[src/rtl/mem_pkg.sv]
// mem_pkg: shared RAM address/data widths and read-owner encoding (OWN_CORE/OWN_EX)
package mem_pkg;
  localparam int ADDR_W = 16;
  localparam int DATA_W = 8;
  typedef enum logic {OWN_CORE = 1'b0, OWN_EX = 1'b1} owner_t;
endpackage

[src/rtl/ram_port_arbiter_if.sv]
// ram_port_arbiter_if: one requester's RAM port (req/we/addr/wdata in, gnt/rvalid/rdata out); master=requester, slave=arbiter
interface ram_port_arbiter_if import mem_pkg::*; #(
  parameter int AW = ADDR_W,
  parameter int DW = DATA_W
);
  logic          req;
  logic          we;
  logic [AW-1:0] addr;
  logic [DW-1:0] wdata;
  logic          gnt;
  logic          rvalid;
  logic [DW-1:0] rdata;
  modport master (output req, we, addr, wdata, input gnt, rvalid, rdata);
  modport slave  (input req, we, addr, wdata, output gnt, rvalid, rdata);
endinterface

[src/rtl/ram_port_arbiter_arb_rr2.sv]
// arb_rr2: 2-way grant (req_c/req_e, rr_mode, starve, last_gnt -> gnt_c/gnt_e), core priority with starvation override or round-robin
module arb_rr2 import mem_pkg::*; (
  input  logic   req_c,
  input  logic   req_e,
  input  logic   rr_mode,
  input  logic   starve,
  input  owner_t last_gnt,
  output logic   gnt_c,
  output logic   gnt_e
);
  logic host_wins;
  always_comb begin
    host_wins = req_c ? (rr_mode ? last_gnt == OWN_CORE : starve) : 1'b1;
    gnt_e = req_e & host_wins;
    gnt_c = req_c & ~gnt_e;
  end
endmodule

[src/rtl/ram_port_arbiter.sv]
// ram_port_arbiter: shares one RAM between core and host ports (MAIN_CLOCK, MAIN_RESET_N, PROCESS_DONE, core/ex slave ifs, RAM_EN/WE/ADDR/WDATA out, RAM_RDATA in)
module ram_port_arbiter import mem_pkg::*; #(
  parameter int MAX_WAIT = 15
) (
  input  logic              MAIN_CLOCK,
  input  logic              MAIN_RESET_N,
  input  logic              PROCESS_DONE,
  ram_port_arbiter_if.slave core,
  ram_port_arbiter_if.slave ex,
  output logic              RAM_EN,
  output logic              RAM_WE,
  output logic [ADDR_W-1:0] RAM_ADDR,
  output logic [DATA_W-1:0] RAM_WDATA,
  input  logic [DATA_W-1:0] RAM_RDATA
);
  localparam int WW = $clog2(MAX_WAIT + 1);
  logic [WW-1:0] wait_cnt;
  owner_t        last_gnt;
  owner_t        rd_owner;
  logic          rd_pend;
  logic          gnt_c;
  logic          gnt_e;
  logic          starve;
  assign starve = wait_cnt == WW'(MAX_WAIT);
  arb_rr2 u_arb (
    .req_c    (core.req),
    .req_e    (ex.req),
    .rr_mode  (PROCESS_DONE),
    .starve   (starve),
    .last_gnt (last_gnt),
    .gnt_c    (gnt_c),
    .gnt_e    (gnt_e)
  );
  assign core.gnt  = gnt_c & MAIN_RESET_N;
  assign ex.gnt    = gnt_e & MAIN_RESET_N;
  assign RAM_EN    = core.gnt | ex.gnt;
  assign RAM_WE    = core.gnt ? core.we : ex.gnt & ex.we;
  assign RAM_ADDR  = core.gnt ? core.addr : ex.gnt ? ex.addr : '0;
  assign RAM_WDATA = core.gnt ? core.wdata : ex.gnt ? ex.wdata : '0;
  // gating with reset kills the return of a read issued just before reset
  assign core.rvalid = rd_pend & (rd_owner == OWN_CORE) & MAIN_RESET_N;
  assign ex.rvalid   = rd_pend & (rd_owner == OWN_EX) & MAIN_RESET_N;
  assign core.rdata  = RAM_RDATA;
  assign ex.rdata    = RAM_RDATA;
  always_ff @(posedge MAIN_CLOCK) begin
    if (!MAIN_RESET_N) begin
      rd_pend  <= 1'b0;
      rd_owner <= OWN_CORE;
      wait_cnt <= '0;
      last_gnt <= OWN_CORE;
    end else begin
      rd_pend  <= RAM_EN & ~RAM_WE;
      rd_owner <= ex.gnt ? OWN_EX : OWN_CORE;
      if (RAM_EN) last_gnt <= ex.gnt ? OWN_EX : OWN_CORE;
      wait_cnt <= (ex.gnt | ~ex.req) ? '0 : starve ? wait_cnt : wait_cnt + 1'b1;
    end
  end
endmodule

[src/flat_wrapper.sv]
// flat-port wrapper written by rule: the top's interface ports become plain ports
module ram_port_arbiter_flat import mem_pkg::*;
#(
  parameter int MAX_WAIT = 15
)
  (MAIN_CLOCK, MAIN_RESET_N, PROCESS_DONE, RAM_EN, RAM_WE, RAM_ADDR, RAM_WDATA, RAM_RDATA, core_req, core_we, core_addr, core_wdata, core_gnt, core_rvalid, core_rdata, ex_req, ex_we, ex_addr, ex_wdata, ex_gnt, ex_rvalid, ex_rdata);
  ram_port_arbiter_if core_i ();
  ram_port_arbiter_if ex_i ();
  input  logic MAIN_CLOCK;
  input  logic MAIN_RESET_N;
  input  logic PROCESS_DONE;
  output logic RAM_EN;
  output logic RAM_WE;
  output logic [ADDR_W-1:0] RAM_ADDR;
  output logic [DATA_W-1:0] RAM_WDATA;
  input  logic [DATA_W-1:0] RAM_RDATA;
  input wire logic [$bits(core_i.req)-1:0] core_req;
  input wire logic [$bits(core_i.we)-1:0] core_we;
  input wire logic [$bits(core_i.addr)-1:0] core_addr;
  input wire logic [$bits(core_i.wdata)-1:0] core_wdata;
  output wire logic [$bits(core_i.gnt)-1:0] core_gnt;
  output wire logic [$bits(core_i.rvalid)-1:0] core_rvalid;
  output wire logic [$bits(core_i.rdata)-1:0] core_rdata;
  input wire logic [$bits(ex_i.req)-1:0] ex_req;
  input wire logic [$bits(ex_i.we)-1:0] ex_we;
  input wire logic [$bits(ex_i.addr)-1:0] ex_addr;
  input wire logic [$bits(ex_i.wdata)-1:0] ex_wdata;
  output wire logic [$bits(ex_i.gnt)-1:0] ex_gnt;
  output wire logic [$bits(ex_i.rvalid)-1:0] ex_rvalid;
  output wire logic [$bits(ex_i.rdata)-1:0] ex_rdata;
  assign core_i.req = core_req;
  assign core_i.we = core_we;
  assign core_i.addr = core_addr;
  assign core_i.wdata = core_wdata;
  assign core_gnt = core_i.gnt;
  assign core_rvalid = core_i.rvalid;
  assign core_rdata = core_i.rdata;
  assign ex_i.req = ex_req;
  assign ex_i.we = ex_we;
  assign ex_i.addr = ex_addr;
  assign ex_i.wdata = ex_wdata;
  assign ex_gnt = ex_i.gnt;
  assign ex_rvalid = ex_i.rvalid;
  assign ex_rdata = ex_i.rdata;
  ram_port_arbiter #(.MAX_WAIT(MAX_WAIT)) u_core (.MAIN_CLOCK(MAIN_CLOCK), .MAIN_RESET_N(MAIN_RESET_N), .PROCESS_DONE(PROCESS_DONE), .core(core_i), .ex(ex_i), .RAM_EN(RAM_EN), .RAM_WE(RAM_WE), .RAM_ADDR(RAM_ADDR), .RAM_WDATA(RAM_WDATA), .RAM_RDATA(RAM_RDATA));
endmodule
[config.mk]
export PLATFORM = asap7
export DESIGN_NAME = ram_port_arbiter_flat
export DESIGN_NICKNAME = d
export VERILOG_FILES = /design/src/rtl/mem_pkg.sv /design/src/rtl/ram_port_arbiter_if.sv /design/src/rtl/ram_port_arbiter_arb_rr2.sv /design/src/rtl/ram_port_arbiter.sv /design/src/flat_wrapper.sv
export SDC_FILE = /design/constraint.sdc
export NUM_CORES = 1
export LEC_CHECK = 0
export BUFFER_PORTS_ARGS = -buffer_cell BUFx2_ASAP7_75t_R
export CAP_MARGIN = 40
export CORE_AREA = 1 1 6.7 6.9
export CORNER = BC
export DETAILED_ROUTE_END_ITERATION = 10
export DIE_AREA = 0 0 7.7 7.9
export PLACE_DENSITY = 0.87
export SLEW_MARGIN = 20
export SYNTH_ARGS = -nofsm -noshare
export SYNTH_HDL_FRONTEND = slang
export SYNTH_HIERARCHICAL = 1
export SYNTH_MINIMUM_KEEP_SIZE = 0
export SYNTH_SLANG_ARGS = --single-unit
[constraint.sdc]
# times in ps, capacitances in fF
create_clock -name MAIN_CLOCK -period 190 [get_ports MAIN_CLOCK]
set_input_delay 0 -clock MAIN_CLOCK [delete_from_list [all_inputs] [get_ports MAIN_CLOCK]]
set_output_delay 0 -clock MAIN_CLOCK [all_outputs]
set_load 5 [all_outputs]
# Word-level counts from Yosys, hierarchy flattened

Index checks and enable logic that the tools add are counted.

Register bits: 7
Output and inout port bits: 46
Bits of input ports: 63
Logic and storage cells: 33

Bitwise gates (word level): 18
Mux-type cells: 8
Add/sub/neg operators: 1
Reductions and logical operators: 1
Equality and inequality tests: 1

Operator list:

| cell                  | count |
|---|---|
| $mux W16              | 2 |
| $mux W8               | 2 |
| $and A1 B1 Y1         | 10 |
| $not A1 Y1            | 6 |
| $add A4 B1 Y4 const B | 1 |
| $eq A4 B4 Y1 const B  | 1 |
| $mux W1               | 4 |
| $or A1 B1 Y1          | 2 |
| $reduce_or A2 Y1      | 1 |

# Logic depth before layout (Yosys ltp)

Gate-level depths: netlist of run 1.

Word-level depth: 10
Mapped depth: 7
Mapped depth without buffers: 7

# By module

The synthesis of run 1 kept the hierarchy.

By module, submodules not included:

| module           | cells each | sequential area each (um2) | area an instance (um2) | instances |
|---|---|---|---|---|
| ram_port_arbiter | 84         | 2.041                      | 9.696                  | 1 |
| arb_rr2          | 5          | 0.000                      | 0.452                  | 1 |

# Worst setup path after synthesis of run 1

No wires, ideal clock.

Path kind: reg2out
Start point: reg u_core.wait_cnt[0]
End point: out RAM_ADDR[10]
Data arrival time: 193.0 ps
Buffers on the path: 1
Data required time: 190.0 ps
Path slack: -3.0 ps
Cell stages (with the launch flop): 8
Cells stage by stage: DFFHQNx1 -> OR3x1 -> NOR2x2 -> OA21x2 -> AOI21x1 -> INVx1 -> BUFx2 -> AO32x1

Cells in the longest elaborated chain, start to end: 8
Elaborated cells between the ends (all ways): 10
Classes of those cells: eq/ne (1); mux (4); bitwise (5)

Ends and longest elaborated chain:

| item                     | line                           | source |
|---|---|---|
| start: declaration       | ram_port_arbiter.sv:17         | `logic [WW-1:0] wait_cnt;` |
| start signal: assignment | ram_port_arbiter.sv:55         | `wait_cnt <= (ex.gnt \| ~ex.req) ? '0 : starve ? wait_cnt : wait_cnt + 1'b1;` |
| $eq A4 B4 Y1             | ram_port_arbiter.sv:24         | `assign starve = wait_cnt == WW'(MAX_WAIT);` |
| named net u_core.starve  | ram_port_arbiter.sv:23         | `logic starve;` |
| $mux W1 (2 in a row)     | ram_port_arbiter_arb_rr2.sv:13 | `host_wins = req_c ? (rr_mode ? last_gnt == OWN_CORE : starve) : 1'b1;` |
| $and A1 B1 Y1            | ram_port_arbiter_arb_rr2.sv:14 | `gnt_e = req_e & host_wins;` |
| $not A1 Y1               | ram_port_arbiter_arb_rr2.sv:15 | `gnt_c = req_c & ~gnt_e;` |
| $and A1 B1 Y1            | ram_port_arbiter_arb_rr2.sv:15 |  |
| named net u_core.gnt_c   | ram_port_arbiter.sv:21         | `logic gnt_c;` |
| $and A1 B1 Y1            | ram_port_arbiter.sv:34         | `assign core.gnt = gnt_c & MAIN_RESET_N;` |
| $mux W16                 | ram_port_arbiter.sv:38         | `assign RAM_ADDR = core.gnt ? core.addr : ex.gnt ? ex.addr : '0;` |
| end: declaration         | flat_wrapper.sv:14             | `output logic [ADDR_W-1:0] RAM_ADDR;` |

The timed path passes the listed nets, and every way through them passes these cells.

# Final worst setup path of run 1

Start point: reg u_core.wait_cnt[1]
End point: out RAM_ADDR[3]

Same word-level chain as after synthesis.

==> results of run 1 <==
synth_stat cells (2+ instances only):
| library cell | count | area, um^2 |
|---|---|---|
| AND2x4 | 2 | 0.292 |
| NAND2x1 | 2 | 0.175 |
| AND3x1 | 5 | 0.437 |
| AND2x2 | 3 | 0.262 |
| AO32x1 | 22 | 2.57 |
| BUFx6f | 3 | 0.437 |
| DFFHQNx1 | 7 | 2.04 |
| INVx1 | 8 | 0.350 |
| BUFx2 | 18 | 1.31 |
| AO32x2 | 3 | 0.394 |
| OA21x2 | 5 | 0.510 |
report_power, final:
part	internal, uW	total, uW	switching [uW]
clock	27.7	48.4	20.7
sequential	58.1	58.9	0.807
combinational	70.1	128	58.3
final timing paths:
path,slack [ps],to,cells past startpoint
worst max-delay path,-17,RAM_ADDR[3],7
worst min-delay path,0.2,core_rdata[1],0
worst max register to register,5,u_core/wait_cnt[2]$_SDFFE_PP0N_,8
worst min register to register,54,u_core/wait_cnt[3]$_SDFFE_PP0N_,2
what timing repair did:
action,4_1_cts,5_1_grt
pin swaps,1,2
hold buffers,2,0
cloned,2,0
setup buffers,2,1
setup endpoints to repair,27,27
endpoints found under the hold margin,3,0
gates resized for setup,49,12
per-stage QoR:
step	hold WS (ps)	setup TNS (ps)	std cells	total power, uW
final	0.150	-379	210	236
after global routing	0.167	-554	210	243
after CTS	0.149	-375	209	232
after detailed placement	0.149	0	199	166
after global placement	0.149	0	199	166
after floorplan	11.8	-1.75	89	145
layer usage:
layer	track usage [%]	wire length [um]	up-vias
M3	14.3	163	136
M7	0	0	-
M2	14.3	112	597
M5	5.05	63	3
M4	3.83	57	75
M1	-	-	486
M6	0.211	0	0
flip-flops by register name (all words and copies together), names as in the netlist:
| register | cells |
|---|---|
| u_core/wait_cnt | 4 |
| u_core/last_gnt | 1 |
| u_core/rd_owner | 1 |
| u_core/rd_pend | 1 |
layout make-up:
class,instances,area (um^2),area share (%)
tap,42,1.22,6.55
sequential,7,2.04,10.9
timing repair buffer,96,8.50,45.5
clock buffer,4,0.292,1.56
inverter,8,0.365,1.95
multi-input combinational,53,6.27,33.5
cell families after synthesis:
logic type,after synthesis
simple gates,17
flops,7
compound gates,33
xor+xnor,1
buf+inv,31
==> metrics.txt, run 1 <==
status complete, but fails checks; violated checks negative setup slack; PD cells 12600 nW/um^2; xor/xnor share of the synthesized area 1.58%; final hold vios 0; sequential fraction of the synthesis area 20.1%; Net count, final 232; # fillers 177; total track usage 7.62%; clock latency on the worst-skew pair 28 ps; root buf cell BUFx2; DRT iter0 DRCs 41; HPWL Detailed 307 um; YS warnings 34; Synth cell types 22; dominant synthesized flop cell DFFHQNx1; most common cell after layout, fill and taps aside BUFx2; vias in the first global route 1328; Adder-Cell Fraction of Synth Area 0%; most frequent cells in the layout 63 x BUFx2, 20 x BUFx3, 17 x AO32x2, 16 x BUFx6f, 8 x AO32x1; final setup margin -16.8 ps; die height 7.90 um; total number of vias 1297; fraction of layout cells with a size suffix above 1 79.2%; total of max-cap violations 0; final worst-path cycle share 109%; Static Leak 0.0130 uW; simple-gate area share of the yosys netlist 16.8%; gr ovfl total 0; # H-tree levels 1; core area 32.1 um^2; DR vias/cell 6.18; min Tclk post-route 207 ps; count of buffers from port buffering 84; initial core utilization 31.6%; drt drc 0; Clock transition at path regs 11 ps; syn avg cell area 0.114 um^2; drt first pass iters 3; IO Pins 109; Critical Path Slowest Stage Cell DFFHQNx1; Mapped Cells 89; worst path buffer plus inverter count 1; worst slew margin relative to its limit 89.3%; Crit Path Max Fanout 14; Clock Path Buffers 2; Syn Nets 152; critical path type register to output pin; largest net degree at the start of global routing 17; site row count 21; post-route cell area 18.7 um^2; R2R Path Start u_core/wait_cnt[1]$_SDFFE_PP0N_; min-delay src RAM_RDATA[1]; clk_skew 1.26 ps; flops & latches, synth 7; compound-cell area share of the yosys netlist 37.4%; Worst Setup SP u_core/wait_cnt[1]$_SDFFE_PP0N_; Largest stage delay, worst path 38 ps; synthesized area 10.1 um^2; CTS tree done; Setup crit start kind register; Max Freq 4.84 GHz; Crit path max-delay family simple AND/OR/NAND/NOR gates; largest family of logic cells by synthesized area compound AO/OA/AOI/OAI gates; placed cell areas 16.3 um^2; worst path required time 190 ps; clock buffer count from CTS 3; CP endpoint kind output pin; DIE AREA 60.8 um^2; worst hold path type input port to output pin; routed wire length 398 um; final setup fails 26; ys async rst share 0%; final core utilization 58.1%; Area growth, synth to finish 84.2%; Max Slew Vio Count 0; CP cell instances OR3x1 -> NOR2x2 -> OA21x2 -> AOI21x1 -> AND2x6 -> AO32x2 -> BUFx6f; Max VDD drop 5.24 mV; Tightest Pin Transition 34.3 ps; CTS sink cnt 7; first-pass GRT wire length 584 um; placer congestion estimate 0.477; antenna fix cells 0; pre-CTS WS 5.47 ps; RSZ-0062 raised after global routing true; Antenna Nets Post-Route 0; Wirelength per Cell 1.90 um; die width 7.70 um; Worst EP arrival 207 ps
Power figures use the tool's default switching activity.
==> run 2, diff against run 1 <==
--- a/config.mk
+++ b/config.mk
@@ -7,11 +7,14 @@
 export LEC_CHECK = 0
 export BUFFER_PORTS_ARGS = -buffer_cell BUFx2_ASAP7_75t_R
 export CAP_MARGIN = 40
-export CORE_AREA = 1 1 6.7 6.9
+export CELL_PAD_IN_SITES_DETAIL_PLACEMENT = 1
+export CELL_PAD_IN_SITES_GLOBAL_PLACEMENT = 1
+export CORE_AREA = 1 1 8.1 8.3
 export CORNER = BC
+export CTS_CLUSTER_SIZE = 24
 export DETAILED_ROUTE_END_ITERATION = 10
-export DIE_AREA = 0 0 7.7 7.9
-export PLACE_DENSITY = 0.87
+export DIE_AREA = 0 0 9.1 9.3
+export PLACE_DENSITY = 0.88
 export SLEW_MARGIN = 20
 export SYNTH_ARGS = -nofsm -noshare
 export SYNTH_HDL_FRONTEND = slang
==> run 2 against run 1 <==
The run still ends with negative setup slack unresolved. Setup slack lost 8.4 ps. Clock power is essentially flat. Combinational power grew 3%. Sequential power is essentially flat. Non-clock buffer count shrank 2. Cell count grew 4.8%. Maximum frequency shrank 3.9%. Register-to-register slack lost 5 ps. Global-route usage shrank 1.6 points. Via count grew 0.23%. Power grew 1.6%. Largest cell class unchanged. Clock skew grew 0.15 ps.
==> metrics.txt, run 2 (same netlist as run 1, synthesis figures left out) <==
HPWL Detailed 320 um (+4.3%); PD cells 12400 nW/um^2 (-2.0%); Power Total 239 uW (+1.6%); Max VDD drop 2.05 mV (-61%); DR vias/cell 5.91 (-4.3%); worst slew margin relative to its limit 84.6% (-4.7 points); total track usage 5.99% (-1.6 points); critical path type register to output pin; Tightest Pin Transition 49.3 ps (+15.1 ps); Setup crit start kind register; root buf cell BUFx2; initial core utilization 20.4% (-11 points); antenna fix cells 0 (unchanged); Net count, final 232 (unchanged); Crit Path Max Fanout 28 (+14); largest net degree at the start of global routing 29 (+12); status complete, but fails checks; clk_skew 1.41 ps (+0.147 ps); worst hold path type input port to output pin; DIE AREA 84.6 um^2 (+39%); Wirelength per Cell 1.92 um (+1.2%); Max Slew Vio Count 0 (unchanged); drt first pass iters 2 (-1); clock buffer count from CTS 3 (unchanged); Area growth, synth to finish 90.8%; final worst-path cycle share 113% (+4.4 points); Antenna Nets Post-Route 0 (unchanged); RSZ-0062 raised after global routing true; # H-tree levels 1 (unchanged); total number of vias 1300 (+0.23%); Static Leak 0.0135 uW (+4.0%); die height 9.30 um (+18%); site row count 26 (+24%); die width 9.10 um (+18%); hold_ws 0.156 ps (+0.00553 ps); CP endpoint kind output pin; max FFs per register 4 (unchanged); # placed instances 206 (+3.5%); vias in the first global route 1332 (+0.30%); Max Freq 4.65 GHz (-3.9%); total of max-cap violations 0 (unchanged); Worst EP arrival 215 ps (+8 ps); non-filler cells, final 220 (+4.8%); CTS sink cnt 7 (unchanged); pre-CTS WS -1.34 ps (-6.82 ps); drt drc 0 (unchanged); min Tclk post-route 215 ps (+8.37 ps); CTS tree done; worst path required time 190 ps (about the same); final setup fails 27 (+3.8%); # fillers 320 (+81%); final setup margin -25.2 ps (-8.37 ps); count of buffers from port buffering 84 (unchanged); fraction of layout cells with a size suffix above 1 80.4% (+1.2 points); DRT iter0 DRCs 39 (-4.9%); most common cell after layout, fill and taps aside BUFx2; IO Pins 109 (unchanged); final hold vios 0 (unchanged); Clock transition at path regs 10 ps (about the same); Most flops, register u_core/wait_cnt; routed wire length 422 um (+6.0%); most frequent cells in the layout 62 x BUFx2, 20 x BUFx6f, 17 x AO32x2, 16 x BUFx3, 8 x AO32x1; core area 49.7 um^2 (+54%); violated checks negative setup slack; clock latency on the worst-skew pair 27 ps (about the same); Clock Path Buffers 2 (unchanged); first-pass GRT wire length 622 um (+6.5%); placer congestion estimate 0.560 (+17%); gr ovfl total 0 (unchanged)
run 2: power by group:
part | internal [uW] | switching [uW] | total (uW)
logic | 72.4 | 59.9 | 132
clock network | 27.7 | 20.4 | 48.1
registers | 58.1 | 0.894 | 59.0
total | 158 | 81.3 | 239
run 2: worst paths after layout:
path                                    from                              end  slack (ps)  cells after the start
max          u_core/wait_cnt[0]$_SDFFE_PP0N_                     RAM_ADDR[13]         -25                      7
min                             RAM_RDATA[6]                    core_rdata[6]         0.2                      0
max reg2reg  u_core/wait_cnt[0]$_SDFFE_PP0N_        u_core/rd_pend$_SDFF_PN0_         0.1                      8
min reg2reg  u_core/wait_cnt[3]$_SDFFE_PP0N_  u_core/wait_cnt[3]$_SDFFE_PP0N_          54                      2
run 2: final cells by class:
class / count / area, um^2 / share of cell area [%]
Multi-Input combinational cell: 55 / 6.59 / 34.0
Clock buffer: 4 / 0.292 / 1.51
Timing Repair Buffer: 94 / 8.54 / 44.1
Tap cell: 52 / 1.52 / 7.83
Sequential cell: 7 / 2.04 / 10.5
Inverter: 8 / 0.379 / 1.96
run 2: stage by stage:
stage | instance area [um^2] | util, % | setup TNS, ps
after detailed placement | 16.3 | 32.7 | -1.34
after floorplan | 10.4 | - | -1.75
after global placement | 16.3 | 32.7 | 0
final | 19.4 | 39.0 | -565
after CTS | 18.4 | 37.0 | -527
after global routing | 19.4 | 39.0 | -805
run 2: what timing repair did:
action                     4_1_cts  5_1_grt
hold endpoints to repair         3        0
cloned                           1        3
setup endpoints to repair       28       28
setup buffers                    1        3
pin swaps                        1        0
gates resized for setup         64       10
hold buffers                     2        0
run 2: worst max-delay path, cell delays in order (launching register included):
cell and delay, ps:
DFFHQNx1 38, OR3x2 30, NOR2x2 10, OA21x2 19, AOI21x1 15, INVx3 23
AO32x2 29, BUFx6f 14
run 2: per-layer routing:
metal,wire (um),global-route usage (%),up-vias
M1,-,-,488
M2,127,9.50,622
M3,171,10.1,110
M4,61,5.03,74
M5,61,5.31,6
M6,0,0.164,0
M7,0,0,-
==> run 3, diff against run 2 <==
--- a/config.mk
+++ b/config.mk
@@ -11,6 +11,8 @@
 export CELL_PAD_IN_SITES_GLOBAL_PLACEMENT = 1
 export CORE_AREA = 1 1 8.1 8.3
 export CORNER = BC
+export CTS_BUF_LIST = BUFx4_ASAP7_75t_R BUFx8_ASAP7_75t_R
+export CTS_CLUSTER_DIAMETER = 50
 export CTS_CLUSTER_SIZE = 24
 export DETAILED_ROUTE_END_ITERATION = 10
 export DIE_AREA = 0 0 9.1 9.3
==> run 3 against run 2 <==
The run still ends with negative setup slack unresolved. Via count fell by 4.2%. Cell count decreased by 2.3%. Critical path depth stayed put. Flip-flop and latch count unchanged. Clock-buffer cell count is the same. Sequential power about the same. Global-route usage barely moved. Die area did not move. Critical path type unchanged. Critical endpoint is now RAM_ADDR[6].
==> metrics.txt, run 3 (same netlist as run 1, synthesis figures left out) <==
Largest stage delay, worst path 38 ps (about the same); final core utilization 37.6% (-1.4 points); Int Power 176 uW (+11%); DIE AREA 84.6 um^2 (unchanged); fraction of layout cells with a size suffix above 1 78.5% (-1.8 points); Endpoint, Worst Hold core_rdata[6]; die width 9.10 um (unchanged); first-pass GRT wire length 628 um (+0.96%); pre-CTS WS -1.34 ps (unchanged); register-to-register setup slack 11 ps (+11 ps); Worst EP arrival 220 ps (+5 ps); RSZ-0062 raised after global routing true; R2R Path Start u_core/wait_cnt[0]$_SDFFE_PP0N_; Max VDD drop 1.97 mV (-4.0%); Wirelength per Cell 1.86 um (-3.3%); largest net degree at the start of global routing 29 (unchanged); Antenna Nets Post-Route 0 (unchanged); combinational power share 49.3% (-6.0 points); routed wire length 399 um (-5.5%); Area growth, synth to finish 84.2%; drt first pass iters 3 (+1); Clock Path Buffers 2 (unchanged); # fillers 318 (-0.63%); switching part of the total 30.9% (-3.0 points); CP endpoint kind output pin; placed cell areas 16.3 um^2 (unchanged); Net Sw Power 78.9 uW (-2.9%); CTS tree done; Most flops, register u_core/wait_cnt; Setup crit start kind register; root buf cell BUFx4; antenna fix cells 0 (unchanged); final hold vios 0 (unchanged); placer congestion estimate 0.560 (unchanged); worst slew margin relative to its limit 86.3% (+1.7 points); Max Freq 4.55 GHz (-2.1%); clock latency on the worst-skew pair 34 ps (+7 ps); initial core utilization 20.4% (unchanged); die height 9.30 um (unchanged); CTS sink cnt 7 (unchanged); core area 49.7 um^2 (unchanged); most frequent cells in the layout 60 x BUFx2, 19 x BUFx6f, 17 x AO32x2, 13 x BUFx3, 8 x AO32x1; gr ovfl total 0 (unchanged); post-route cell area 18.7 um^2 (-3.5%); PD cells 13600 nW/um^2 (+10%); worst hold path type input port to output pin; final worst-path cycle share 116% (+2.4 points); Multi-input gate area 6.07 um^2 (-8.0%); critical path type register to output pin; worst reg2reg path endpoint u_core/rd_pend$_SDFF_PN0_; drt drc 0 (unchanged); Clock transition at path regs 9 ps (about the same); violated checks negative setup slack; status complete, but fails checks; worst path required time 190 ps (about the same); min Tclk post-route 220 ps (+4.55 ps); hold_ws 0.156 ps (unchanged); Max Slew Vio Count 0 (unchanged); Crit Path Max Fanout 27 (-3.6%); total track usage 6.04% (+0.043 points); HPWL Detailed 320 um (unchanged); depth of the worst register-to-register path 7 (-1); CP cell instances OR3x1 -> NOR2x2 -> OA21x2 -> AOI21x1 -> AND2x6 -> AO32x2 -> BUFx6f; Net count, final 227 (-2.2%); vias in the first global route 1343 (+0.83%); final setup fails 28 (+3.7%); count of buffers from port buffering 84 (unchanged); site row count 26 (unchanged); final setup margin -29.7 ps (-4.55 ps); total number of vias 1245 (-4.2%); share of total power in sequential cells 23.2% (-1.4 points); Tightest Pin Transition 43.9 ps (-5.48 ps); DR vias/cell 5.79 (-2.0%); Static Leak 0.0126 uW (-6.4%); clock buffer count from CTS 3 (unchanged); register area 2.04 um^2 (unchanged); Critical Path Slowest Stage Cell DFFHQNx1; # H-tree levels 1 (unchanged); max FFs per register 4 (unchanged); total of max-cap violations 0 (unchanged); clock power share 27.5% (+7.4 points); DRT iter0 DRCs 52 (+33%); Hold Crit Depth 0 (unchanged); min-delay src RAM_RDATA[6]; most common cell after layout, fill and taps aside BUFx2; IO Pins 109 (unchanged); clk_skew 0.789 ps (-0.619 ps); Power Total 255 uW (+6.5%)
==> run 3: cell count changes in the layout (fill, tap and decap cells not counted) <==
cell and change:
BUFx4 +4, AND2x4 -3, BUFx3 -3, BUFx2 -2, AND3x1 +1, AND3x2 -1, BUFx6f -1, OR2x4 +1
OR2x6 -1, OR3x1 +1, OR3x2 -1
==> run 3: timing repair <==
item / 4_1_cts / 5_1_grt
endpoints found under the hold margin: 3 / 0
hold buffers: 3 / 0
pin swaps: 1 / 1
cloned: 1 / 0
setup endpoints to repair: 28 / 28
setup buffers: 1 / 0
gates resized for setup: 66 / 2
==> run 3: metal layers <==
metal | routed length [um] | vias up | global-route usage (%)
M1 | - | 475 | -
M5 | 61 | 6 | 5.36
M6 | 0 | 0 | 0.164
M7 | 0 | - | 0
M4 | 58 | 67 | 4.78
M2 | 117 | 586 | 9.91
M3 | 161 | 111 | 10.1
==> run 3: worst max-delay path: cells and delay by family (launching register included) <==
family                 cells  cell delay (ps)
AOI/OAI and AO/OA          3               62
buffers and inverters      1               15
and+or+nand+nor            3               67
DFF                        1               38
==> run 3: per-stage QoR <==
stage	setup TNS [ps]	std cells
2_1_floorplan	-1.75	89
5_1_grt	-959	215
4_1_cts	-701	215
6_report	-744	215
3_5_place_dp	-1.34	206
3_3_place_gp	0	206
==> run 3: worst max path at each step <==
stage,startpoint,end,slack [ps]
3_5_place_dp,u_core/wait_cnt[0]$_SDFFE_PP0N_,u_core/rd_pend$_SDFF_PN0_,-1
2_1_floorplan,u_core/wait_cnt[0]$_SDFFE_PP0N_,RAM_ADDR[10],-2
4_1_cts,u_core/wait_cnt[0]$_SDFFE_PP0N_,RAM_ADDR[9],-29
5_1_grt,u_core/wait_cnt[0]$_SDFFE_PP0N_,RAM_ADDR[6],-38
3_3_place_gp,u_core/wait_cnt[1]$_SDFFE_PP0N_,u_core/rd_pend$_SDFF_PN0_,3
6_report,u_core/wait_cnt[0]$_SDFFE_PP0N_,RAM_ADDR[6],-30
==> run 3: power by group through the flow <==
stage	Combinational (uW)	Sequential [uW]	Clock, uW
after detailed placement	105	60.5	0
after CTS	126	59.1	71.1
after global placement	104	60.4	0
after floorplan	84.1	60.9	0
final	126	59.1	70.2
after global routing	130	59.2	74.2
==> run 3: area by class of cell <==
cell class / instances / share of cell area [%]
clock buffers: 4 / 2.18
inverters: 8 / 2.03
multi-input cells: 52 / 32.4
flip-flops and latches: 7 / 10.9
well taps: 52 / 8.11
repair buffers: 92 / 44.3
